## config.mk

```make
export PLATFORM = asap7
export DESIGN_NAME = vga_timing_controller
export DESIGN_NICKNAME = d
export VERILOG_FILES = /design/src/rtl/vga_timing_pkg.sv /design/src/rtl/vga_axis_counter.sv /design/src/rtl/vga_timing_controller.sv
export SDC_FILE = /design/constraint.sdc
export NUM_CORES = 1
export LEC_CHECK = 0
export BUFFER_PORTS_ARGS = -buffer_cell BUFx2_ASAP7_75t_R
export CORE_ASPECT_RATIO = 1.5
export CORE_UTILIZATION = 47
export CORNER = WC
export CTS_CLUSTER_DIAMETER = 20
export DETAILED_ROUTE_END_ITERATION = 10
export HOLD_SLACK_MARGIN = 15.0
export PLACE_DENSITY = 0.69
export SETUP_SLACK_MARGIN = 30.0
export SLEW_MARGIN = 20
export SYNTH_ARGS = -nofsm -noshare
export SYNTH_HDL_FRONTEND = slang
export SYNTH_SLANG_ARGS = --single-unit
```

## constraint.sdc

```tcl
# times in ps, capacitances in fF
create_clock -name clk -period 570 [get_ports clk]
set_clock_uncertainty 20 [all_clocks]
set_input_delay 85.5 -clock clk [delete_from_list [all_inputs] [get_ports clk]]
set_output_delay 85.5 -clock clk [all_outputs]
set_load 1 [all_outputs]
```

## src/rtl/vga_timing_pkg.sv

```systemverilog
// Shared 640x480@60 timing constants and grant-FSM state type for the VGA timing slice.
package vga_timing_pkg;

  localparam int unsigned H_ACTIVE = 640;
  localparam int unsigned H_FP     = 16;
  localparam int unsigned H_SYNC   = 96;
  localparam int unsigned H_BP     = 48;
  localparam int unsigned H_TOTAL  = H_ACTIVE + H_FP + H_SYNC + H_BP;

  localparam int unsigned V_ACTIVE = 480;
  localparam int unsigned V_FP     = 10;
  localparam int unsigned V_SYNC   = 2;
  localparam int unsigned V_BP     = 33;
  localparam int unsigned V_TOTAL  = V_ACTIVE + V_FP + V_SYNC + V_BP;

  localparam int unsigned H_SYNC_START = H_ACTIVE + H_FP;
  localparam int unsigned H_SYNC_END   = H_SYNC_START + H_SYNC;
  localparam int unsigned V_SYNC_START = V_ACTIVE + V_FP;
  localparam int unsigned V_SYNC_END   = V_SYNC_START + V_SYNC;

  typedef enum logic {
    IDLE,
    GRANT
  } grant_state_t;

endpackage

```

## src/rtl/vga_axis_counter.sv

```systemverilog
// Wrapping position counter for one display axis; wrap flags the enabled terminal-count edge.
module vga_axis_counter #(
  parameter int unsigned TOTAL = 800
) (
  input  logic       clk,
  input  logic       reset,
  input  logic       en,
  output logic [9:0] count,
  output logic       wrap
);

  assign wrap = en && (count == 10'(TOTAL - 1));

  always_ff @(posedge clk) begin
    if (reset) begin
      count <= '0;
    end else if (en) begin
      count <= wrap ? '0 : count + 10'd1;
    end
  end

endmodule

```

## src/rtl/vga_timing_controller.sv

```systemverilog
// VGA 640x480@60 timing generator with vblank-only update grant.
// Optional frame_count output enabled by defining VGA_FRAME_COUNT_EN.
module vga_timing_controller
  import vga_timing_pkg::*;
(
  input  logic       clk,
  input  logic       reset,
  input  logic       pix_en,
  input  logic       upd_req,
  output logic       upd_grant,
  output logic [9:0] h_count,
  output logic [9:0] v_count,
  output logic       hsync,
  output logic       vsync,
  output logic       video_on,
  output logic       frame_start
`ifdef VGA_FRAME_COUNT_EN
  ,
  output logic [7:0] frame_count
`endif
);

  logic         h_wrap;
  logic         v_wrap;
  logic [9:0]   h_next;
  logic [9:0]   v_next;
  logic         close;
  grant_state_t state;
  grant_state_t state_next;

  vga_axis_counter #(.TOTAL(H_TOTAL)) u_h_counter (
    .clk   (clk),
    .reset (reset),
    .en    (pix_en),
    .count (h_count),
    .wrap  (h_wrap)
  );

  vga_axis_counter #(.TOTAL(V_TOTAL)) u_v_counter (
    .clk   (clk),
    .reset (reset),
    .en    (h_wrap),
    .count (v_count),
    .wrap  (v_wrap)
  );

  // Mirror the counters' next values so the sync decode lands on the same edge.
  always_comb begin
    h_next = h_count;
    v_next = v_count;
    if (pix_en) begin
      h_next = h_wrap ? '0 : h_count + 10'd1;
      if (h_wrap) begin
        v_next = v_wrap ? '0 : v_count + 10'd1;
      end
    end
  end

  always_ff @(posedge clk) begin
    if (reset) begin
      hsync       <= 1'b1;
      vsync       <= 1'b1;
      video_on    <= 1'b1;
      frame_start <= 1'b0;
    end else begin
      frame_start <= v_wrap;
      if (pix_en) begin
        hsync    <= !((h_next >= 10'(H_SYNC_START)) && (h_next < 10'(H_SYNC_END)));
        vsync    <= !((v_next >= 10'(V_SYNC_START)) && (v_next < 10'(V_SYNC_END)));
        video_on <= (h_next < 10'(H_ACTIVE)) && (v_next < 10'(V_ACTIVE));
      end
    end
  end

`ifdef VGA_FRAME_COUNT_EN
  always_ff @(posedge clk) begin
    if (reset) begin
      frame_count <= '0;
    end else if (v_wrap) begin
      frame_count <= frame_count + 8'd1;
    end
  end
`endif

  // Counters are about to step onto (0, V_TOTAL-1): the grant must be gone by then.
  assign close = h_wrap && (v_count == 10'(V_TOTAL - 2));

  always_ff @(posedge clk) begin
    if (reset) begin
      state <= IDLE;
    end else begin
      state <= state_next;
    end
  end

  always_comb begin
    state_next = state;
    case (state)
      IDLE: begin
        if (upd_req && (v_count >= 10'(V_ACTIVE)) && (v_count < 10'(V_TOTAL - 1)) && !close) begin
          state_next = GRANT;
        end
      end
      GRANT: begin
        if (!upd_req || close) begin
          state_next = IDLE;
        end
      end
      default: state_next = IDLE;
    endcase
  end

  assign upd_grant = (state == GRANT);

endmodule
```

==> metrics.txt, run 1 <==
CP endpoint kind flop; Die H 10.1 um; deepest clock path buffer count 2; Final Wtd Congestion between 0.5 and 0.6; Crit path largest cell delay 122 ps; CTS Sinks 25; Clock Latency Late Sink roughly 74 ps; Layout area overhead 17.2%; Num CTS Buffers 3; CP startpoint kind flop; I/O pin total 29; area leader, netlist DFFHQNx1; Antenna Nets Post-Route 0; Fillers between 200 and 250; TritonCTS clock tree done; Mapped Cells roughly 170; post-DP HPWL roughly 330 um; P per Cell Area 2620 nW/um^2; total track usage just over 7%; # diodes 0; DRC 0; die width around 7.4 um; CP top delay family simple AND/OR/NAND/NOR gates; final hold vios 0; DRT M2 WL about 150 um; DRT iter0 DRCs 29; fraction of layout cells with a size suffix above 1 a little over a third; #FFs+latches synth 25; vias in the first global route 1512; CTS H-tree lvls 1; syn nets approximately 170; Final Setup Violations 0; LEAKAGE approximately 0.31 uW; Slew Viols, Final 0; M3 routed WL around 220 um; M4 routed WL between 30 and 40 um; critical path depth 6; worst vdd ir between 1 and 1.5 mV; via count between 1500 and 2000; PortBufs 28; 1st-pass router iterations 4; top cells by count, synth INVx1, DFFHQNx1, OR3x1; asr flop ratio synth 0%; largest net degree at the start of global routing 14; setup TNS 0 ps; crit-path max FO 9; Top FF cell, synth DFFHQNx1; DR vias/cell 6.11; Hold WS 31.8 ps; DIE AREA 74.7 um^2; post-route minimum period around 500 ps; max_cap viols 0; Syn Area/Cell 0.122 um^2; share of the synthesized area in the top cell type 35.5%; YS warnings 1; unrepaired setup endpoints after global routing false; most numerous cell in the Yosys netlist INVx1; GRT overflow 0; overall routed net length roughly 420 um; Worst Reg-to-Reg Cells 6; register area 7.29 um^2; measured slew at the worst slew-check pin 136 ps; normalized max-slew margin roughly 57%; post-DR wirelength/cell approximately 1.6 um; initial core utilization 49.1%; worst hold path class in -> reg; critical path, cell by cell NAND2x1 -> OR5x1 -> OR4x1 -> XNOR2x1 -> OA211x2 -> AO221x1; synthesized area between 20 and 25 um^2; data arrival time of the worst path ~560 ps; synth top area cells DFFHQNx1, XNOR2x2, INVx1; status completed; CP Class reg -> reg; Layout Nets around 200; CP Buf/Inv Count 0; CP max-delay cell OR5x1; clk root buf BUFx2; Site Rows 29; crit share post-route roughly 90%; Resize count post-CTS 0; area of the multi-input gates 11.2 um^2; FMAX slightly below 2 GHz; first-pass GRT wire length between 600 and 700 um; Seq/Total Area, Yosys a little over a third; distinct cell type count after synthesis 27; CP required between 600 and 700 ps; hold path depth 3; CORE AREA about 42 um^2; Clock transition at path regs 64 ps
[sequential cells by signal, indices dropped and copies added (netlist names)]
name / count
hsync: 1
frame_start: 1
vsync: 1
upd_grant: 1
video_on: 1
u_h_counter.count: 10
u_v_counter.count: 10
[repair_timing]
item,in CTS,in global routing
hold buffers,1,0
endpoints found under the hold margin,1,0
setup buffers,0,0
[stage by stage]
stage	instance area [um^2]	power, uW	worst slack (ps)	utilization, %	std cells
2_1_floorplan	20.5	46.5	99.2	-	168
3_3_place_gp	23.7	47.3	79.1	56.6	249
3_5_place_dp	23.7	47.3	76.0	56.6	249
4_1_cts	24.1	63.3	68.7	57.5	254
5_1_grt	24.1	64.8	57.1	57.5	254
6_report	24.1	63.1	66.5	57.5	254
[metal layers]
| metal | track usage [%] | vias up | share of wire [%] |
|---|---|---|---|
| M1 | - | 620 | - |
| M6 | 0 | 0 | 0 |
| M2 | 14.6 | 829 | 37 |
| M5 | 1.68 | 0 | 2.2 |
| M3 | 15.6 | 89 | 52 |
| M7 | 0 | - | 0 |
| M4 | 2.34 | 15 | 8.4 |
[worst register-to-register path: cells and delay by family (launching register included)]
kind | cells | stage delay, ps
AND/OR/NAND/NOR | 3 | 236
flip-flops | 1 | 118
AO/OA/AOI/OAI | 2 | 93
XOR/XNOR | 1 | 39
[report_power, final]
part           switching (uW)  leakage [uW]  internal [uW]
combinational            2.10         0.245           1.77
sequential              0.398        0.0656           41.1
clock                    11.9       0.00377           5.59
total                    14.4         0.314           48.5
[layout by cell type, fill, tap and decap left out]
master     n
AND4x1     6
AO221x1    1
NOR3x1     4
AND5x1     1
XNOR2x2   10
INVx2      2
OA31x2     1
OR5x1      4
AND2x2     8
AND3x1    11
OA211x2    2
OAI21x1    1
NOR2x1     5
OR4x1     10
XNOR2x1    1
DFFHQNx1  25
AOI21x1    3
INVx1     28
OA21x2     5
BUFx2     35
OR3x1     14
AO21x1     6
OR2x2      5
NAND2x1    8
[final cells by class]
cell class	instances	share of cell area, %
Multi-Input combinational cell	106	46.5
Sequential cell	25	30.3
Timing Repair Buffer	31	9.39
Tap cell	58	7.03
Inverter	30	5.57
Clock buffer	4	1.21
[worst paths after layout]
kind	startpoint	slack (ps)	end
worst max-delay path	u_h_counter.count[5]$_SDFF_PP0_	67	video_on$_SDFFE_PP1P_
worst min register to register	hsync$_SDFFE_PP1P_	82	hsync$_SDFFE_PP1P_
worst max register to register	u_h_counter.count[5]$_SDFF_PP0_	67	video_on$_SDFFE_PP1P_
worst min-delay path	upd_req	32	upd_grant$_SDFF_PP0_
[kinds of logic after synthesis]
kind of cell,share of synthesized area (%)
buffers and inverters,10.0
DFF,35.5
and+or+nand+nor,35.6
xor gates and xnor gates,8.66
AOI/OAI and AO/OA,10.2
No activity file was read; power rests on OpenSTA's default activity.
==> run 2, diff against run 1 <==
--- a/config.mk
+++ b/config.mk
@@ -17,4 +17,6 @@
 export SLEW_MARGIN = 20
 export SYNTH_ARGS = -nofsm -noshare
 export SYNTH_HDL_FRONTEND = slang
+export SYNTH_HIERARCHICAL = 1
+export SYNTH_MINIMUM_KEEP_SIZE = 0
 export SYNTH_SLANG_ARGS = --single-unit
==> constraint.sdc (replaced) <==
# times in ps, capacitances in fF
create_clock -name clk -period 570 [get_ports clk]
set_clock_uncertainty 20 [all_clocks]
set_input_delay 28.5 -clock clk [delete_from_list [all_inputs] [get_ports clk]]
set_output_delay 28.5 -clock clk [all_outputs]
set_load 1 [all_outputs]
==> run 2 against run 1 <==
Net effect: clock-buffer cell count down 1; via count grew 12%; sequential power is essentially flat; sequential cell count is the same; first-iteration DRC count shrank 17%; global-route usage about the same; combinational power grew 33%; routed wire length up 8.2%; critical path type unchanged; critical endpoint is now vsync$_SDFFE_PP1P_; largest cell class unchanged.
==> metrics.txt, run 2 <==
Num CTS Buffers 3 (unchanged); CTS Sinks 25 (unchanged); most common cell after layout, fill and taps aside BUFx2; Die H 10.4 um (+2.6%); fraction of layout cells with a size suffix above 1 46.8% (+12 points); distinct cell type count after synthesis 34 (+26%); CP Class reg -> reg; Top FF cell, synth DFFHQNx1; Clock Latency Late Sink 78 ps (+4 ps); worst vdd ir 1.29 mV (+1.7%); final hold vios 0 (unchanged); CP endpoint kind flop; GRT overflow 0 (unchanged); overall routed net length 451 um (+8.2%); DIE AREA 78.5 um^2 (+5.1%); synthesized area 21.9 um^2 (+6.7%); Pwr Total 66.3 uW (+5.0%); post-route minimum period 527 ps (+23.4 ps); Mapped Cells 180 (+7.1%); die width 7.58 um (+2.4%); data arrival time of the worst path 589 ps (+30 ps); synth top area cells DFFHQNx1, INVx1, OAI21x1; RR Endpoint vsync$_SDFFE_PP1P_; crit-path max FO 4 (-5); worst hold path class in -> reg; post-DP HPWL 360 um (+9.5%); M3 routed WL 255 um (+18%); vias in the first global route 1746 (+15%); Final Setup Violations 0 (unchanged); YS warnings 34 (+33); most numerous cell in the Yosys netlist INVx1; share of the synthesized area in the top cell type 33.3% (-2.2 points); setup TNS 0 ps (unchanged); total track usage 7.14% (+0.037 points); I/O pin total 29 (unchanged); Worst Reg-to-Reg Cells 10 (+4); Clock transition at path regs 75 ps (+11 ps); DRT M2 WL 149 um (-3.2%); 1st-pass router iterations 2 (-2); Layout Nets 240 (+19%); Slew Viols, Final 0 (unchanged); measured slew at the worst slew-check pin 110 ps (-26.1 ps); TritonCTS clock tree done; CP required 632 ps (+7 ps); Hold WS 17.0 ps (-14.7 ps); worst setup margin 43.1 ps (-23.4 ps); top flop regs u_h_counter/count (10), u_v_counter/count (10); Cell Int Power 49.1 uW (+1.3%); syn nets 184 (+7.0%); asr flop ratio synth 0% (unchanged); Syn Area/Cell 0.122 um^2 (-0.44%); Antenna Nets Post-Route 0 (unchanged); clk root buf BUFx2; top cells by count, synth INVx1, DFFHQNx1, AND3x1; largest net degree at the start of global routing 17 (+3); P per Cell Area 2390 nW/um^2 (-8.7%); Fillers 251 (+5.9%); Seq pwr share 62.7% (-3.1 points); #FFs+latches synth 25 (unchanged); Gate power share 8.2% (+1.7 points); via count 1744 (+12%); DR vias/cell 5.91 (-3.3%); Post-DP Area 25.9 um^2 (+9.4%); Seq/Total Area, Yosys 33.3% (-2.2 points); CTS H-tree lvls 1 (unchanged); # diodes 0 (unchanged); pre-CTS setup slack 16.1 ps (-59.9 ps); worst setup path startpoint u_h_counter/count[4]$_SDFFE_PP0P_; M4 routed WL 35 um (unchanged); status completed; end point of the critical path vsync$_SDFFE_PP1P_; Design Area, Final 27.7 um^2 (+15%); P_sw 16.8 uW (+17%); post-DR wirelength/cell 1.53 um (-6.9%); max_cap viols 0 (unchanged); LEAKAGE 0.398 uW (+27%); FMAX 1.90 GHz (-4.4%); area leader, netlist DFFHQNx1; Worst R2R Start u_h_counter/count[4]$_SDFFE_PP0P_; Site Rows 30 (+3.4%); Reg2Reg Setup Slack 43 ps (-23 ps); crit share post-route 92.4% (+4.1 points); PortBufs 28 (unchanged); first-pass GRT wire length 752 um (+11%); CORE AREA 44.6 um^2 (+6.6%); CP startpoint kind flop; unrepaired setup endpoints after global routing false; normalized max-slew margin 65.5% (+8.1 points); Sw Ratio 25.3% (+2.6 points); deepest clock path buffer count 2 (unchanged); DRT iter0 DRCs 24 (-17%); initial core utilization 49.1% (about the same); Layout area overhead 26.3%; commonest cells after routing, fill and taps aside BUFx2, INVx1, DFFHQNx1; Clock Power Share 29.1% (+1.4 points); Final Wtd Congestion 0.545 (+8.2%); DRC 0 (unchanged)
==> run 2: cell types whose count changed in the layout (fill, tap and decap cells not counted), sizes merged, moves of 4 or more <==
cell,change
OR3,-5
BUF,+24
INV,+8
OAI21,+9
NOR3,-4
==> run 2: final cells by class <==
cell class	instances	area, um^2	share of cell area (%)
Clock buffer	3	0.219	0.790
Clock inverter	1	0.117	0.421
Inverter	37	1.72	6.21
Multi-Input combinational cell	113	12.5	45.1
Sequential cell	25	7.29	26.3
Tap cell	60	1.75	6.32
Timing Repair Buffer	56	4.10	14.8
==> run 2: what timing repair did <==
item                                    CTS  global route
pin swaps                                 3             3
endpoints found under the hold margin    21             0
resized for setup                         0             1
setup buffers                             4             9
endpoints found under the setup margin    2             2
hold buffers                              6             0
==> run 2: cell families after synthesis <==
kind of cell / after synthesis / share of synthesized area, %
DFF: 25 / 33.3
AOI/OAI and AO/OA: 31 / 16.2
xor gates and xnor gates: 9 / 6.72
buffers and inverters: 42 / 10.8
and+or+nand+nor: 73 / 33.1
==> run 2: metrics by stage <==
stage               utilization, %  std cells
floorplan                        -        180
global placement              58.1        272
detailed placement            58.1        272
CTS                           60.6        286
global route                  62.1        295
finish                        62.1        295
==> run 2: power groups by stage <==
stage,Combinational [uW],Sequential [uW],Clock (uW)
6_report,5.45,41.6,19.3
5_1_grt,5.72,41.6,20.6
4_1_cts,5.13,41.6,19.5
3_5_place_dp,4.64,43.3,0
3_3_place_gp,4.62,43.2,0
2_1_floorplan,2.69,43.3,0
==> run 2: per-layer routing <==
metal	part of all wire (%)	up-vias	track usage, %
M7	0	-	0
M6	0	0	0
M5	2.2	0	1.85
M4	7.8	13	2.30
M3	57	83	16.7
M2	33	926	13.2
M1	-	722	-
==> run 2: worst max-delay path, cell delays in order, from the launching register on <==
cell,delay (ps)
DFFHQNx1,103
NOR2x1,27
AND5x2,48
AND2x4,32
NAND2x1,17
OR5x1,44
NOR2x1,28
OA21x2,41
OR4x1,58
OR5x1,74
AO21x2,39
==> run 2: worst min-delay path by stage <==
| stage | startpoint | to | depth (start not counted) |
|---|---|---|---|
| after floorplan | upd_req | upd_grant$_SDFF_PP0_ | 1 |
| after global placement | upd_req | upd_grant$_SDFF_PP0_ | 2 |
| after detailed placement | upd_req | upd_grant$_SDFF_PP0_ | 2 |
| after CTS | upd_req | upd_grant$_SDFF_PP0_ | 5 |
| after global routing | upd_req | upd_grant$_SDFF_PP0_ | 5 |
| final | upd_req | upd_grant$_SDFF_PP0_ | 5 |
==> run 3, diff against run 2 <==
--- a/config.mk
+++ b/config.mk
@@ -7,12 +7,13 @@
 export LEC_CHECK = 0
 export BUFFER_PORTS_ARGS = -buffer_cell BUFx2_ASAP7_75t_R
 export CORE_ASPECT_RATIO = 1.5
-export CORE_UTILIZATION = 47
+export CORE_UTILIZATION = 32
 export CORNER = WC
 export CTS_CLUSTER_DIAMETER = 20
 export DETAILED_ROUTE_END_ITERATION = 10
+export GPL_TIMING_DRIVEN = 1
 export HOLD_SLACK_MARGIN = 15.0
-export PLACE_DENSITY = 0.69
+export PLACE_DENSITY = 0.51
 export SETUP_SLACK_MARGIN = 30.0
 export SLEW_MARGIN = 20
 export SYNTH_ARGS = -nofsm -noshare
==> constraint.sdc (replaced) <==
# times in ps, capacitances in fF
create_clock -name clk -period 570 [get_ports clk]
set_clock_uncertainty 20 [all_clocks]
set_input_delay 28.5 -clock clk [delete_from_list [all_inputs] [get_ports clk]]
set_output_delay 28.5 -clock clk [all_outputs]
set_load 10 [all_outputs]
==> run 3 against run 2 <==
Net effect: sequential power hardly changed; first-iteration DRC count is 4.2% lower; largest power group unchanged; sequential share of layout area is 0.15 points lower.
==> metrics.txt, run 3 (same netlist as run 2, synthesis figures left out) <==
setup TNS 0 ps (unchanged); measured slew at the worst slew-check pin 110 ps (+0.118 ps); crit share post-route 92.4% (about the same); CP max-delay cell DFFHQNx1; Clock Latency Late Sink 76 ps (-2 ps); overall routed net length 468 um (+3.8%); Slew Viols, Final 0 (unchanged); CTS H-tree lvls 1 (unchanged); critical path, cell by cell NOR2x1 -> AND5x2 -> AND2x4 -> NAND2x1 -> OR5x1 -> NOR2x1 -> AND3x1 -> OA221x2 -> AO221x2; Die H 12.1 um (+17%); max_cap viols 0 (unchanged); GRT overflow 0 (unchanged); DR vias/cell 5.57 (-5.8%); data arrival time of the worst path 570 ps (-20 ps); commonest cells after routing, fill and taps aside BUFx2, INVx1, DFFHQNx1; clk root buf BUFx2; Final Core Density 41.6% (-20 points); deepest clock path buffer count 2 (unchanged); P per Cell Area 2570 nW/um^2 (+7.2%); post-DR wirelength/cell 1.55 um (+1.7%); FMAX 1.90 GHz (about the same); Reg2Reg Setup Slack 44 ps (about the same); Site Rows 37 (+23%); Crit path largest cell delay 105 ps (+2 ps); CP startpoint kind flop; Clock transition at path regs 70 ps (-5 ps); crit-path max FO 8 (+4); CORE AREA 66.9 um^2 (+50%); TritonCTS clock tree done; CP Class reg -> reg; worst hold path class in -> reg; Antenna Nets Post-Route 0 (unchanged); largest net degree at the start of global routing 15 (-2); Resize count post-CTS 0 (unchanged); top flop regs u_h_counter/count (10), u_v_counter/count (10); worst vdd ir 0.601 mV (-54%); post-DP HPWL 372 um (+3.4%); # diodes 0 (unchanged); Final Wtd Congestion 0.515 (-5.5%); Num CTS Buffers 3 (unchanged); CP endpoint kind flop; CTS Sinks 25 (unchanged); final hold vios 0 (unchanged); post-route minimum period 526 ps (-0.499 ps); vias in the first global route 1660 (-4.9%); die width 8.76 um (+16%); Post-DP Area 26.3 um^2 (+1.5%); total track usage 5.55% (-1.6 points); DRC 0 (unchanged); Layout Nets 232 (-3.3%); via count 1677 (-3.8%); DRT iter0 DRCs 23 (-4.2%); Hold WS 22.8 ps (+5.80 ps); Layout area overhead 27.1%; status completed; first-pass GRT wire length 756 um (+0.53%); Post-Layout Cell Count 301 (+2.0%); Final Setup Violations 0 (unchanged); unrepaired setup endpoints after global routing false; placed cells 282 (+3.7%); Design Area, Final 27.8 um^2 (+0.58%); I/O pin total 29 (unchanged); critical path's most frequent cell NOR2x1; 1st-pass router iterations 4 (+2); CP required 613 ps (-19 ps); initial core utilization 32.8% (-16 points); fraction of layout cells with a size suffix above 1 45.4% (-1.4 points); normalized max-slew margin 65.5% (about the same); LEAKAGE 0.390 uW (-1.9%); PortBufs 28 (unchanged); most common cell after layout, fill and taps aside BUFx2; DIE AREA 106 um^2 (+35%)
-- run 3: changes by cell type in the layout (fill, tap and decap cells not counted), sizes merged --
cell	before	now
INV	38	37
BUF	59	52
-- run 3: what timing repair did --
action                                  in CTS  in global routing
endpoints found under the setup margin       2                  2
pin swaps                                    0                  2
setup buffers                                1                  7
hold buffers                                 7                  0
endpoints found under the hold margin       19                  0
-- run 3: power breakdown --
group	switching (uW)	total (uW)	leakage, uW	internal (uW)
clock	13.1	23.1	0.00707	10.1
sequential	0.316	41.5	0.0656	41.1
combinational	4.10	6.84	0.318	2.43
-- run 3: critical path, delay by kind of cell (launching register included) --
kind,cells,cell delay (ps)
DFF,1,105
AOI/OAI and AO/OA,2,72
and+or+nand+nor,7,315
-- run 3: per-stage QoR --
step                setup WS [ps]  power, uW
CTS                          30.5       71.7
finish                       43.6       71.5
floorplan                    14.4       47.6
detailed placement           32.4       49.2
global route                 30.1       73.5
global placement             35.0       49.2
-- run 3: cell type report --
class	count	area [um^2]
multi-input cells	113	12.7
fillers	374	39.0
repair buffers	48	3.51
flip-flops and latches	25	7.29
well taps	74	2.16
inverters	37	1.79
clock buffers	4	0.423
-- run 3: final timing paths --
kind | startpoint | to | cells after the start
worst max register to register | u_h_counter/count[4]$_SDFFE_PP0P_ | video_on$_SDFFE_PP1P_ | 9
worst min-delay path | upd_req | upd_grant$_SDFF_PP0_ | 5
worst max-delay path | u_h_counter/count[4]$_SDFFE_PP0P_ | video_on$_SDFFE_PP1P_ | 9
worst min register to register | u_v_counter/count[8]$_SDFFE_PP0P_ | u_v_counter/count[8]$_SDFFE_PP0P_ | 2
-- run 3: per-layer routing --
metal | vias to the layer above | wire [um] | track usage (%)
M1 | 706 | - | -
M2 | 892 | 173 | 10.7
M3 | 64 | 251 | 12.7
M4 | 15 | 29 | 1.62
M5 | 0 | 13 | 1.73
M6 | 0 | 0 | 0
M7 | - | 0 | 0
